===== src/rtl/alu_ctrl_pkg.sv =====
// Shared encodings for the MIPS ALU control path: ALUOp classes, R-type funct
// codes and the ALU operation select consumed by the ALU.
package alu_ctrl_pkg;

   localparam logic [2:0] ALUOP_MEM   = 3'b000;
   localparam logic [2:0] ALUOP_BR    = 3'b001;
   localparam logic [2:0] ALUOP_RTYPE = 3'b010;
   localparam logic [2:0] ALUOP_ADDIU = 3'b011;
   localparam logic [2:0] ALUOP_ANDI  = 3'b100;
   localparam logic [2:0] ALUOP_ORI   = 3'b101;
   localparam logic [2:0] ALUOP_SLTI  = 3'b110;

   localparam logic [5:0] FUNCT_ADD  = 6'b100000;
   localparam logic [5:0] FUNCT_ADDU = 6'b100001;
   localparam logic [5:0] FUNCT_SUB  = 6'b100010;
   localparam logic [5:0] FUNCT_SUBU = 6'b100011;
   localparam logic [5:0] FUNCT_AND  = 6'b100100;
   localparam logic [5:0] FUNCT_OR   = 6'b100101;
   localparam logic [5:0] FUNCT_NOR  = 6'b100111;
   localparam logic [5:0] FUNCT_SLTX = 6'b101001;
   localparam logic [5:0] FUNCT_SLT  = 6'b101010;
   localparam logic [5:0] FUNCT_SLTU = 6'b101011;
   localparam logic [5:0] FUNCT_SRL  = 6'b000010;
   localparam logic [5:0] FUNCT_SLL  = 6'b000000;

   localparam logic [2:0] ALU_AND = 3'b000;
   localparam logic [2:0] ALU_OR  = 3'b001;
   localparam logic [2:0] ALU_ADD = 3'b010;
   localparam logic [2:0] ALU_SRL = 3'b011;
   localparam logic [2:0] ALU_NOR = 3'b100;
   localparam logic [2:0] ALU_SLL = 3'b101;
   localparam logic [2:0] ALU_SUB = 3'b110;
   localparam logic [2:0] ALU_SLT = 3'b111;

   typedef struct packed {
      logic [2:0] ctrl;
      logic       uns;
      logic       ill;
   } alu_dec_t;

endpackage


===== src/rtl/alu_ctrl_decode.sv =====
// Combinational ALUOp/funct decoder; anything unrecognised (including X) is
// reported as illegal with an ADD select.
module alu_ctrl_decode
   import alu_ctrl_pkg::*;
(
   input  logic [2:0] aluop_i,
   input  logic [5:0] funct_i,
   output logic [2:0] ctrl_o,
   output logic       unsigned_o,
   output logic       illegal_o
);

   always_comb begin
      ctrl_o     = ALU_ADD;
      unsigned_o = 1'b0;
      illegal_o  = 1'b0;
      case (aluop_i)
         ALUOP_MEM:   ctrl_o = ALU_ADD;
         ALUOP_BR:    ctrl_o = ALU_SUB;
         ALUOP_ADDIU: begin
            ctrl_o     = ALU_ADD;
            unsigned_o = 1'b1;
         end
         ALUOP_ANDI:  ctrl_o = ALU_AND;
         ALUOP_ORI:   ctrl_o = ALU_OR;
         // sltiu is resolved downstream, so the qualifier stays low here
         ALUOP_SLTI:  ctrl_o = ALU_SLT;
         ALUOP_RTYPE: begin
            case (funct_i)
               FUNCT_ADD:  ctrl_o = ALU_ADD;
               FUNCT_ADDU: begin
                  ctrl_o     = ALU_ADD;
                  unsigned_o = 1'b1;
               end
               FUNCT_SUB:  ctrl_o = ALU_SUB;
               FUNCT_SUBU: begin
                  ctrl_o     = ALU_SUB;
                  unsigned_o = 1'b1;
               end
               FUNCT_AND:  ctrl_o = ALU_AND;
               FUNCT_OR:   ctrl_o = ALU_OR;
               FUNCT_NOR:  ctrl_o = ALU_NOR;
               FUNCT_SLT:  ctrl_o = ALU_SLT;
               FUNCT_SLTX, FUNCT_SLTU: begin
                  ctrl_o     = ALU_SLT;
                  unsigned_o = 1'b1;
               end
               FUNCT_SRL:  ctrl_o = ALU_SRL;
               FUNCT_SLL:  ctrl_o = ALU_SLL;
               default: begin
                  ctrl_o    = ALU_ADD;
                  illegal_o = 1'b1;
               end
            endcase
         end
         default: begin
            ctrl_o    = ALU_ADD;
            illegal_o = 1'b1;
         end
      endcase
   end

endmodule


===== src/rtl/alu_control_unit.sv =====
// Registered ALU control: decodes ALUOp/funct and presents the result to the
// ALU stage one clock later; async reset forces an ADD select with flags low.
module alu_control_unit
   import alu_ctrl_pkg::*;
(
   input  logic       clk,
   input  logic       rst_n,
   input  logic [2:0] ALUOp,
   input  logic [5:0] funct,
   output logic [2:0] ALU_control,
   output logic       alu_unsigned,
   output logic       illegal_op
);

   alu_dec_t dec_d;
   alu_dec_t dec_q;

   alu_ctrl_decode u_decode (
      .aluop_i    (ALUOp),
      .funct_i    (funct),
      .ctrl_o     (dec_d.ctrl),
      .unsigned_o (dec_d.uns),
      .illegal_o  (dec_d.ill)
   );

   always_ff @(posedge clk or negedge rst_n) begin
      if (!rst_n) begin
         dec_q <= '{ctrl: ALU_ADD, uns: 1'b0, ill: 1'b0};
      end else begin
         dec_q <= dec_d;
      end
   end

   assign ALU_control  = dec_q.ctrl;
   assign alu_unsigned = dec_q.uns;
   assign illegal_op   = dec_q.ill;

endmodule


===== config.mk =====
export PLATFORM = ihp-sg13g2
export DESIGN_NAME = alu_control_unit
export DESIGN_NICKNAME = d
export VERILOG_FILES = /design/src/rtl/alu_ctrl_pkg.sv /design/src/rtl/alu_ctrl_decode.sv /design/src/rtl/alu_control_unit.sv
export SDC_FILE = /design/constraint.sdc
export NUM_CORES = 1
export LEC_CHECK = 0
export BUFFER_PORTS_ARGS = -buffer_cell sg13g2_buf_2
export CAP_MARGIN = 10
export CORE_AREA = 30 30 93 96
export CTS_BUF_LIST = sg13g2_buf_4
export CTS_CLUSTER_SIZE = 7
export DETAILED_ROUTE_END_ITERATION = 10
export DIE_AREA = 0 0 123 126
export SLEW_MARGIN = 0
export SYNTH_ARGS = -nofsm -noshare
export SYNTH_HDL_FRONTEND = slang
export SYNTH_SLANG_ARGS = --single-unit

===== constraint.sdc =====
create_clock -name clk -period 2.3 [get_ports clk]
set_clock_uncertainty 0.1 [all_clocks]
set_input_delay 0.46 -clock clk [delete_from_list [all_inputs] [get_ports clk]]
set_output_delay 0.46 -clock clk [all_outputs]
set_load 0.01 [all_outputs]

* After elaboration in Yosys (flattened, before gate mapping)
Index checks and enable logic that the tools add are counted.
** Cells by class
- Eq/ne operators :: 17
- Muxes and demuxes :: 6
- Reduce and logical (&&, ||, !) cells :: 7
** Operators with widths (count)
- 6-bit equality test (second input constant) :: 10
- 3-bit case mux with 7 select lines :: 1
- 3-bit case mux with 5 select lines :: 1
- 12-bit OR reduction :: 1
- 3-bit equality test (second input constant) :: 3
- 3-bit by 2-bit equality test with 1-bit output (second input constant) :: 2
- 6-bit by 2-bit equality test with 1-bit output (second input constant) :: 1
- 6-bit logical NOT :: 1
- 6-bit OR reduction :: 1
- 1-bit case mux with 2 select lines :: 2
- 4-bit OR reduction :: 1
- 3-bit by 1-bit equality test with 1-bit output (second input constant) :: 1
- 3-bit logical NOT :: 1
- 3-bit OR reduction :: 1
- 1-bit two-way mux :: 2
- 2-bit OR reduction :: 1
** Word-level totals
- Register bits after elaboration :: 5
- Bits of input ports :: 11
- Output and inout bits :: 5

* Logic depth before layout (Yosys ltp)
Gate-level depths: netlist of run 1.
- Word-level depth :: 4
- Gate-level depth with buffers :: 4
- Depth with buffers taken out :: 4

* Modules after synthesis
From an unflattened synthesis of run 1, not the netlist that was laid out.
** Second synthesis, totals
- Cells, all modules :: 50
- Area total of the unflattened synthesis :: 669.4 um^2
** By module, submodules not included
- alu_ctrl_decode :: instances 1, cells each 43, area an instance 409.9 um^2
- alu_control_unit :: instances 1, cells each 7, area an instance 259.5 um^2

* Worst setup path before layout of run 1
Ideal clock, no wire load.
- Path kind :: input to register
- From :: input port funct[0]
- To :: register dec_q (netlist bit ALU_control[1])
- Setup time :: 0.119 ns
- Arrival :: 0.909 ns
- Data required time :: 2.081 ns
- Setup slack :: 1.172 ns
- Cell stages on the path :: 4
- Buffers on the path :: 0
- Path through :: or4_1 -> o21ai_1 -> nor4_1 -> a21o_1
** On the way
- Cells in the longest elaborated chain, start to end :: 4
- Elaborated cells between the ends (all ways) :: 14
- Those cells by class :: eq/ne: 9; mux: 2; reduce/logical: 3
** Ends and longest elaborated chain
- from (decl) :: RTL line alu_control_unit.sv:9 : input logic [5:0] funct,
- 6-bit equality test :: RTL line alu_ctrl_decode.sv:29 : case (funct_i)
- 3-bit OR reduction (no line) / 2-bit OR reduction (equally long branches)
- 3-bit case mux with 7 select lines * :: RTL line alu_ctrl_decode.sv:29
- 3-bit case mux with 5 select lines * :: RTL line alu_ctrl_decode.sv:17 : case (aluop_i)
- to (signal assigned) :: RTL line alu_control_unit.sv:28 : dec_q <= '{ctrl: ALU_ADD, uns: 1'b0, ill: 1'b0};
- to (decl) :: RTL line alu_control_unit.sv:16 : alu_dec_t dec_q;
Mark *: on every way between the ends. The rest lies on a longest branch, timed or not.

* Worst setup path in the final report of run 1
Same ends and word-level chain as after synthesis.

==> flow_summary.yaml, run 1 <==
cts:
  cts_made_buffers: 3
  cts_tree: "done"
  ctsHtreeMaxLevel: 1
  postCtsSetupBuffers: 0
  hold_buffers: 0
  cts_sinks: 5
  post_cts_resized: 0
  clock_path_buffers: 2
  clk_pin_slew_worst_paths_ns: 0.03
  clockRootBuffer: "buf_4"
cells_and_area:
  final_util_pct: 21.67
  multi_input_area_um2: 417.3
  syn2layout_area_growth_pct: 27.06
  layout.nets: 80
  drive_above_1_share_pct: 32.35
  n_antenna_cell: 0
  most-common-layout-cells: "15 x buf_2, 5 x dfrbpq_1, 5 x a21oi_1, 5 x inv_1"
  final_common_cell: "buf_2"
  fillers: 290
  seq_area_um2: 244.9
detailed_routing:
  drtPass1Iterations: 4
  wl_metal2_um: 689
  wire_per_inst_um: 24.32
  metal3_length_um: 957
  route.detailed.drc: 0
  drtIter0Drc: 6
  viasPerCell: 5.941
  drt_wl_total_um: 1654
  via_count: 404
  wl_metal4_um: 7
  detail-route-antenna-nets: 0
critical_path:
  cp.required_ns: 2.24
  crit_fanout: 8
  critPathKind: "input pin to register"
  crit_arrival_ns: 1.07
  end_kind: "register"
  crit_path_start_kind: "input pin"
sta:
  maxSlewHeadroom_pct: 94.76
  final_hold_viol_count: 0
  tightest_slew_ns: 0.1313
  setup_viol: 0
  min_period_ns: 1.129
  setup_tns_ns: 0
  worst_hold_slack_ns: 0.3659
  max_freq_ghz: 0.8860
  setup_ws_ns: 1.171
  slew_violations: 0
  rsz0062_at_grt: "no"
  drv_fanout: 0
  fin_crit_sh_pct: 49.07
synth:
  synth_top_area_share_pct: 35.81
  synthesis.area_um2: 684.0
  yosysSeqAreaShare_pct: 35.81
  syn_avg_cell_area_um2: 13.96
  yosys.area.top_type: "dfrbpq_1"
  synthCells: 49
  ys_top_cells_by_area: "dfrbpq_1 36%, a21o_1 7.4%, a21oi_1 6.6%"
  ys_ff_latch: 5
  ys_types: 20
  synth_warnings: 1
  syn_nets: 60
placed_design:
  dpl_worst_slack_ns: 1.014
  io_buffers: 15
  gp_congestion: 0.5170
  detailed_place_hpwl_um: 1387
global_routing:
  overflow: 0
  track_usage_pct: 1.495
  antenna_found_initial: 0
  grt_start_max_net_pins: 9
  grt_pass1_wl_um: 2469
  grt_pass1_vias: 440
floorplanning:
  die_x_um: 123
  die_h_um: 126
  placement_rows: 17
  dieArea_mm2: 0.01550
  ios: 16
  core_region_area_mm2: 0.004010
  start_util_pct: 17.06
  tap_cells: 0
pwr:
  p_per_area_mw_per_mm2: 268.6
  vdd_drop_max_uv: 330.9
  p_total_uw: 233.4
  p_leak_uw: 0.1992
worst_hold_path:
  min_path_type: "input pin to register"
outcome:
  outcome: "finished clean"
job:
  max-cap-violations: 0
kinds of logic after synthesis:
group	Yosys count	share of synthesized area, %
compound gates	15	23.07
simple gates	24	35.81
flops	5	35.81
xor+xnor	1	2.122
buf+inv	4	3.183
cell type report:
| class | instances | area share, % |
|---|---|---|
| flip-flops and latches | 5 | 28.18 |
| multi-input cells | 40 | 48.02 |
| repair buffers | 15 | 15.66 |
| clock buffers | 3 | 5.010 |
| inverters | 4 | 2.505 |
| clock inverters | 1 | 0.6263 |
synth_stat cells:
master and n:
nor2b_2 2, a21o_1 4, a221oi_1 1, or2_1 1, nor4_2 1, or4_1 2
nand3_1 1, o21ai_1 4, xnor2_1 1, nand2b_2 1, a21oi_1 5, nor4_1 1
a22oi_1 1, inv_1 4, and2_1 1, dfrbpq_1 5, nor3_1 4, nand2b_1 4
nor2_1 4, nand2_1 2
critical path, cell delays in order:
cell	delay, ns
buf_2	0.10
or4_1	0.24
o21ai_1	0.10
nor4_1	0.05
a21o_1	0.12
sequential cells by signal, summed over array words and instances (netlist names):
register      count
illegal_op        1
ALU_control       3
alu_unsigned      1
worst paths after layout:
| kind | startpoint | end | slack (ns) | cells past startpoint |
|---|---|---|---|---|
| worst max-delay path | funct[0] | ALU_control[1]$_DFF_PN1_ | 1.17 | 5 |
| worst min-delay path | ALUOp[2] | alu_unsigned$_DFF_PN0_ | 0.37 | 2 |
| min in group asynchronous | rst_n | illegal_op$_DFF_PN0_ | 0.41 | 1 |
| max in group asynchronous | rst_n | ALU_control[2]$_DFF_PN0_ | 1.67 | 1 |
routing by layer:
| metal | vias up | track usage, % | share of wire [%] |
|---|---|---|---|
| Metal1 | 218 | - | - |
| Metal4 | 0 | 0 | 0.42 |
| Metal5 | - | 0 | 0 |
| Metal3 | 2 | 3.107 | 58 |
| Metal2 | 184 | 2.808 | 42 |
power breakdown:
part | total (uW) | switching (uW) | internal, uW
clock | 70.8 | 21.9 | 48.7
sequential | 125 | 0.787 | 124
combinational | 37.8 | 20.4 | 17.4
total | 233 | 43.1 | 190
through the flow:
stage	std cells	area, um2
3_3_place_gp	64	820.1
3_5_place_dp	64	820.1
2_1_floorplan	49	684.0
4_1_cts	68	869.1
5_1_grt	68	869.1
6_report	68	869.1
Note: power is estimated with default switching activity, not from simulation.
==> run 2, diff against run 1 <==
==> constraint.sdc (replaced) <==
create_clock -name clk -period 1 [get_ports clk]
set_clock_uncertainty 0.1 [all_clocks]
set_input_delay 0.2 -clock clk [delete_from_list [all_inputs] [get_ports clk]]
set_output_delay 0.2 -clock clk [all_outputs]
set_load 0.01 [all_outputs]
==> flow_summary.yaml, run 2 (synthesized netlist as in run 1, its figures left out) <==
global_routing:
  antenna_found_initial: 0
  grt_start_max_net_pins: 9
  overflow: 0
  grt_pass1_wl_um: 2628
  track_usage_pct: 1.579
  grt_pass1_vias: 456
cts:
  clock_path_buffers: 2
  clk_pin_slew_worst_paths_ns: 0.03
  clockRootBuffer: "buf_4"
  cts_tree: "done"
  postCtsSetupBuffers: 0
  post_cts_resized: 0
  ctsHtreeMaxLevel: 1
  cts_made_buffers: 3
  hold_buffers: 0
  cts_sinks: 5
detailed_routing:
  via_count: 412
  route.detailed.drc: 0
  drt_wl_total_um: 1685
  drtPass1Iterations: 4
  detail-route-antenna-nets: 0
  drtIter0Drc: 11
  viasPerCell: 5.722
  wire_per_inst_um: 23.40
cells_and_area:
  fillers: 296
  layout.nets: 84
  drive_above_1_share_pct: 30.56
  final_cells: 72
  most-common-layout-cells: "15 x buf_2, 5 x dfrbpq_1, 5 x a21oi_1, 5 x inv_1"
  largest_reg_flops: 3
  n_antenna_cell: 0
  syn2layout_area_growth_pct: 31.30
  final_common_cell: "buf_2"
floorplanning:
  start_util_pct: 17.06
  dieArea_mm2: 0.01550
  die_h_um: 126
  ios: 16
  tap_cells: 0
  core_region_area_mm2: 0.004010
  die_x_um: 123
  placement_rows: 17
critical_path:
  crit_arrival_ns: 0.78
  cp.required_ns: 0.91
  cp_top_family: "simple AND/OR/NAND/NOR gates"
  worst_path_largest_cell_delay_ns: 0.17
  crit_buf_inv: 1
  path_cells: "buf_2 > nor4_2 > a21oi_1 > and2_1 > a221oi_1"
  crit_path_start_kind: "input pin"
  crit_fanout: 6
  crit_path_top_delay_cell: "nor4_2"
  critPathKind: "input pin to register"
  end_kind: "register"
sta:
  final_hold_viol_count: 0
  maxSlewHeadroom_pct: 94.47
  slew_violations: 0
  setup_viol: 0
  min_period_ns: 0.8626
  rsz0062_at_grt: "no"
  setup_ws_ns: 0.1374
  max_freq_ghz: 1.159
  drv_fanout: 0
  tightest_slew_ns: 0.1387
  fin_crit_sh_pct: 86.26
outcome:
  outcome: "finished clean"
placed_design:
  io_buffers: 15
  dpl_worst_slack_ns: -0.01782
  gp_congestion: 0.5178
  detailed_place_hpwl_um: 1408
  place_inst: 68
pwr:
  vdd_drop_max_uv: 499.4
  p_per_area_mw_per_mm2: 600.7
  p_leak_uw: 0.1960
worst_hold_path:
  min_path_type: "input pin to register"
job:
  max-cap-violations: 0
==> run 2: path summary, 6_finish.rpt <==
path | start | endpoint | slack, ns | depth (start not counted)
max | funct[0] | ALU_control[2]$_DFF_PN0_ | 0.14 | 5
min in group asynchronous | rst_n | illegal_op$_DFF_PN0_ | 0.15 | 1
min | ALUOp[2] | alu_unsigned$_DFF_PN0_ | 0.10 | 2
max in group asynchronous | rst_n | ALU_control[2]$_DFF_PN0_ | 0.63 | 1
==> run 2: layout make-up <==
| class | count | area [um2] | area share [%] |
|---|---|---|---|
| clock buffers | 3 | 43.55 | 4.848 |
| clock inverters | 1 | 5.443 | 0.6061 |
| inverters | 4 | 21.77 | 2.424 |
| multi-input cells | 40 | 417.3 | 46.46 |
| flip-flops and latches | 5 | 244.9 | 27.27 |
| repair buffers | 19 | 165.1 | 18.38 |
==> run 2: routing by layer <==
layer	up-vias	global-route usage [%]	wire, um
Metal2	177	3.137	712
Metal5	-	0	0
Metal1	226	-	-
Metal3	9	3.152	950
Metal4	0	0	22
==> run 2: where the power goes <==
part,switching (uW),internal [uW]
clock network,50.5,112
registers,1.66,285
logic,47.6,42.2
==> run 2: per-stage QoR <==
step                setup TNS (ns)  total power [uW]  util (%)  hold WS [ns]  area, um2
detailed placement        -0.02776             379.4     21.18        0.2705      849.1
global route                     0             567.9     22.40        0.1143      898.1
floorplan                        0             328.6         -        0.1581      684.0
finish                           0             539.5     22.40        0.1049      898.1
CTS                              0             544.8     22.40        0.1057      898.1
global placement         -0.003173             378.1     21.18        0.2755      849.1
==> run 3, diff against run 2 <==
--- a/config.mk
+++ b/config.mk
@@ -12,6 +12,7 @@
 export CTS_CLUSTER_SIZE = 7
 export DETAILED_ROUTE_END_ITERATION = 10
 export DIE_AREA = 0 0 123 126
+export RECOVER_POWER = 25
 export SLEW_MARGIN = 0
 export SYNTH_ARGS = -nofsm -noshare
 export SYNTH_HDL_FRONTEND = slang
==> constraint.sdc (replaced) <==
create_clock -name clk -period 1 [get_ports clk]
set_clock_uncertainty 0.1 [all_clocks]
set_input_delay 0.1 -clock clk [delete_from_list [all_inputs] [get_ports clk]]
set_output_delay 0.1 -clock clk [all_outputs]
set_load 0.01 [all_outputs]
==> flow_summary.yaml, run 3 (synthesized netlist as in run 1, its figures left out) <==
cts:
  clk_pin_slew_worst_paths_ns: 0.03
  cts_made_buffers: 3
  clockRootBuffer: "buf_4"
  post_cts_resized: 0
  ctsHtreeMaxLevel: 1
  postCtsSetupBuffers: 0
  hold_buffers: 0
  cts_tree: "done"
  cts_sinks: 5
  clock_path_buffers: 2
sta:
  final_hold_viol_count: 0
  maxSlewHeadroom_pct: 94.85
  slew_violations: 0
  max_freq_ghz: 1.296
  setup_ws_ns: 0.2284
  setup_tns_ns: 0
  setup_viol: 0
  min_period_ns: 0.7716
  rsz0062_at_grt: "no"
  fin_crit_sh_pct: 77.16
  drv_fanout: 0
  tightest_slew_ns: 0.1292
floorplanning:
  start_util_pct: 17.06
  ios: 16
  die_x_um: 123
  tap_cells: 0
  core_region_area_mm2: 0.004010
  placement_rows: 17
  die_h_um: 126
  dieArea_mm2: 0.01550
critical_path:
  crit_fanout: 8
  cp_top_family: "compound AO/OA/AOI/OAI gates"
  crit_path_start_kind: "input pin"
  crit_start: "funct[2]"
  path_cells: "buf_2 > nor2b_2 > a22oi_1 > o21ai_1 > a21o_1"
  cp.required_ns: 0.94
  worst_path_largest_cell_delay_ns: 0.14
  crit_arrival_ns: 0.71
  path_depth: 5
  crit_buf_inv: 1
  crit_path_top_delay_cell: "nor2b_2"
  end_kind: "register"
  critPathKind: "input pin to register"
detailed_routing:
  via_count: 383
  drt_wl_total_um: 1669
  viasPerCell: 5.632
  drtPass1Iterations: 3
  drtIter0Drc: 9
  detail-route-antenna-nets: 0
  wire_per_inst_um: 24.54
  route.detailed.drc: 0
global_routing:
  grt_pass1_wl_um: 2476
  antenna_found_initial: 0
  overflow: 0
  grt_start_max_net_pins: 9
  grt_pass1_vias: 416
  track_usage_pct: 1.521
cells_and_area:
  multi_input_area_um2: 417.3
  largest_reg_flops: 3
  layout.nets: 80
  fillers: 304
  drive_above_1_share_pct: 30.88
  final_common_cell: "buf_2"
  syn2layout_area_growth_pct: 26.79
  most-common-layout-cells: "14 x buf_2, 5 x dfrbpq_1, 5 x a21oi_1, 5 x inv_1"
  n_antenna_cell: 0
  seq_area_um2: 244.9
pwr:
  seq_power_share_pct: 53.5
  p_per_area_mw_per_mm2: 617.8
  vdd_drop_max_uv: 610.9
  p_clk_share_pct: 30.4
  combPwrFrac_pct: 16.1
  p_sw_uw: 98.85
  p_leak_uw: 0.1975
  switching_share_pct: 18.45
  internal-power_uw: 436.8
worst_hold_path:
  min_from: "ALUOp[2]"
  min_path_type: "input pin to register"
  hold_path_depth: 2
outcome:
  outcome: "finished clean"
placed_design:
  dpl_worst_slack_ns: 0.07716
  detailed_place_hpwl_um: 1370
  io_buffers: 15
  gp_congestion: 0.5170
job:
  max-cap-violations: 0
-- run 3: cell type report --
type                    count  share of cell area, %
clock inverters             1                 0.6276
repair buffers             15                  15.48
clock buffers               3                  5.021
flip-flops and latches      5                  28.24
multi-input cells          40                  48.12
inverters                   4                  2.510
-- run 3: metrics by stage --
| step | area, um2 | std cells | power, uW | hold WS [ns] | util, % |
|---|---|---|---|---|---|
| 2_1_floorplan | 684.0 | 49 | 328.6 | 0.05814 | - |
| 4_1_cts | 869.1 | 68 | 542.5 | 0.004885 | 21.67 |
| 6_report | 867.3 | 68 | 535.8 | 0.007177 | 21.63 |
| 5_1_grt | 867.3 | 68 | 560.6 | 0.01254 | 21.63 |
| 3_3_place_gp | 820.1 | 64 | 374.8 | 0.1750 | 20.45 |
| 3_5_place_dp | 820.1 | 64 | 376.4 | 0.1715 | 20.45 |
-- run 3: final timing paths --
kind                                       endpoint  slack [ns]
worst max-delay path       ALU_control[1]$_DFF_PN1_        0.23
max in group asynchronous  ALU_control[2]$_DFF_PN0_        0.68
worst min-delay path         alu_unsigned$_DFF_PN0_       0.007
min in group asynchronous      illegal_op$_DFF_PN0_        0.10
-- run 3: power by group through the flow --
stage	registers [uW]	clock network, uW	logic, uW
floorplan	292	0	36.6
global placement	289	0	85.6
detailed placement	289	0	87.3
CTS	287	168	87.9
global route	287	178	95.6
finish	287	163	86.2
-- run 3: per-layer routing --
metal / share of wire [%] / GRT usage [%] / wire, um
Metal4: 0 / 0 / 0
Metal3: 57 / 3.062 / 959
Metal2: 42 / 2.988 / 709
Metal5: 0 / 0 / 0
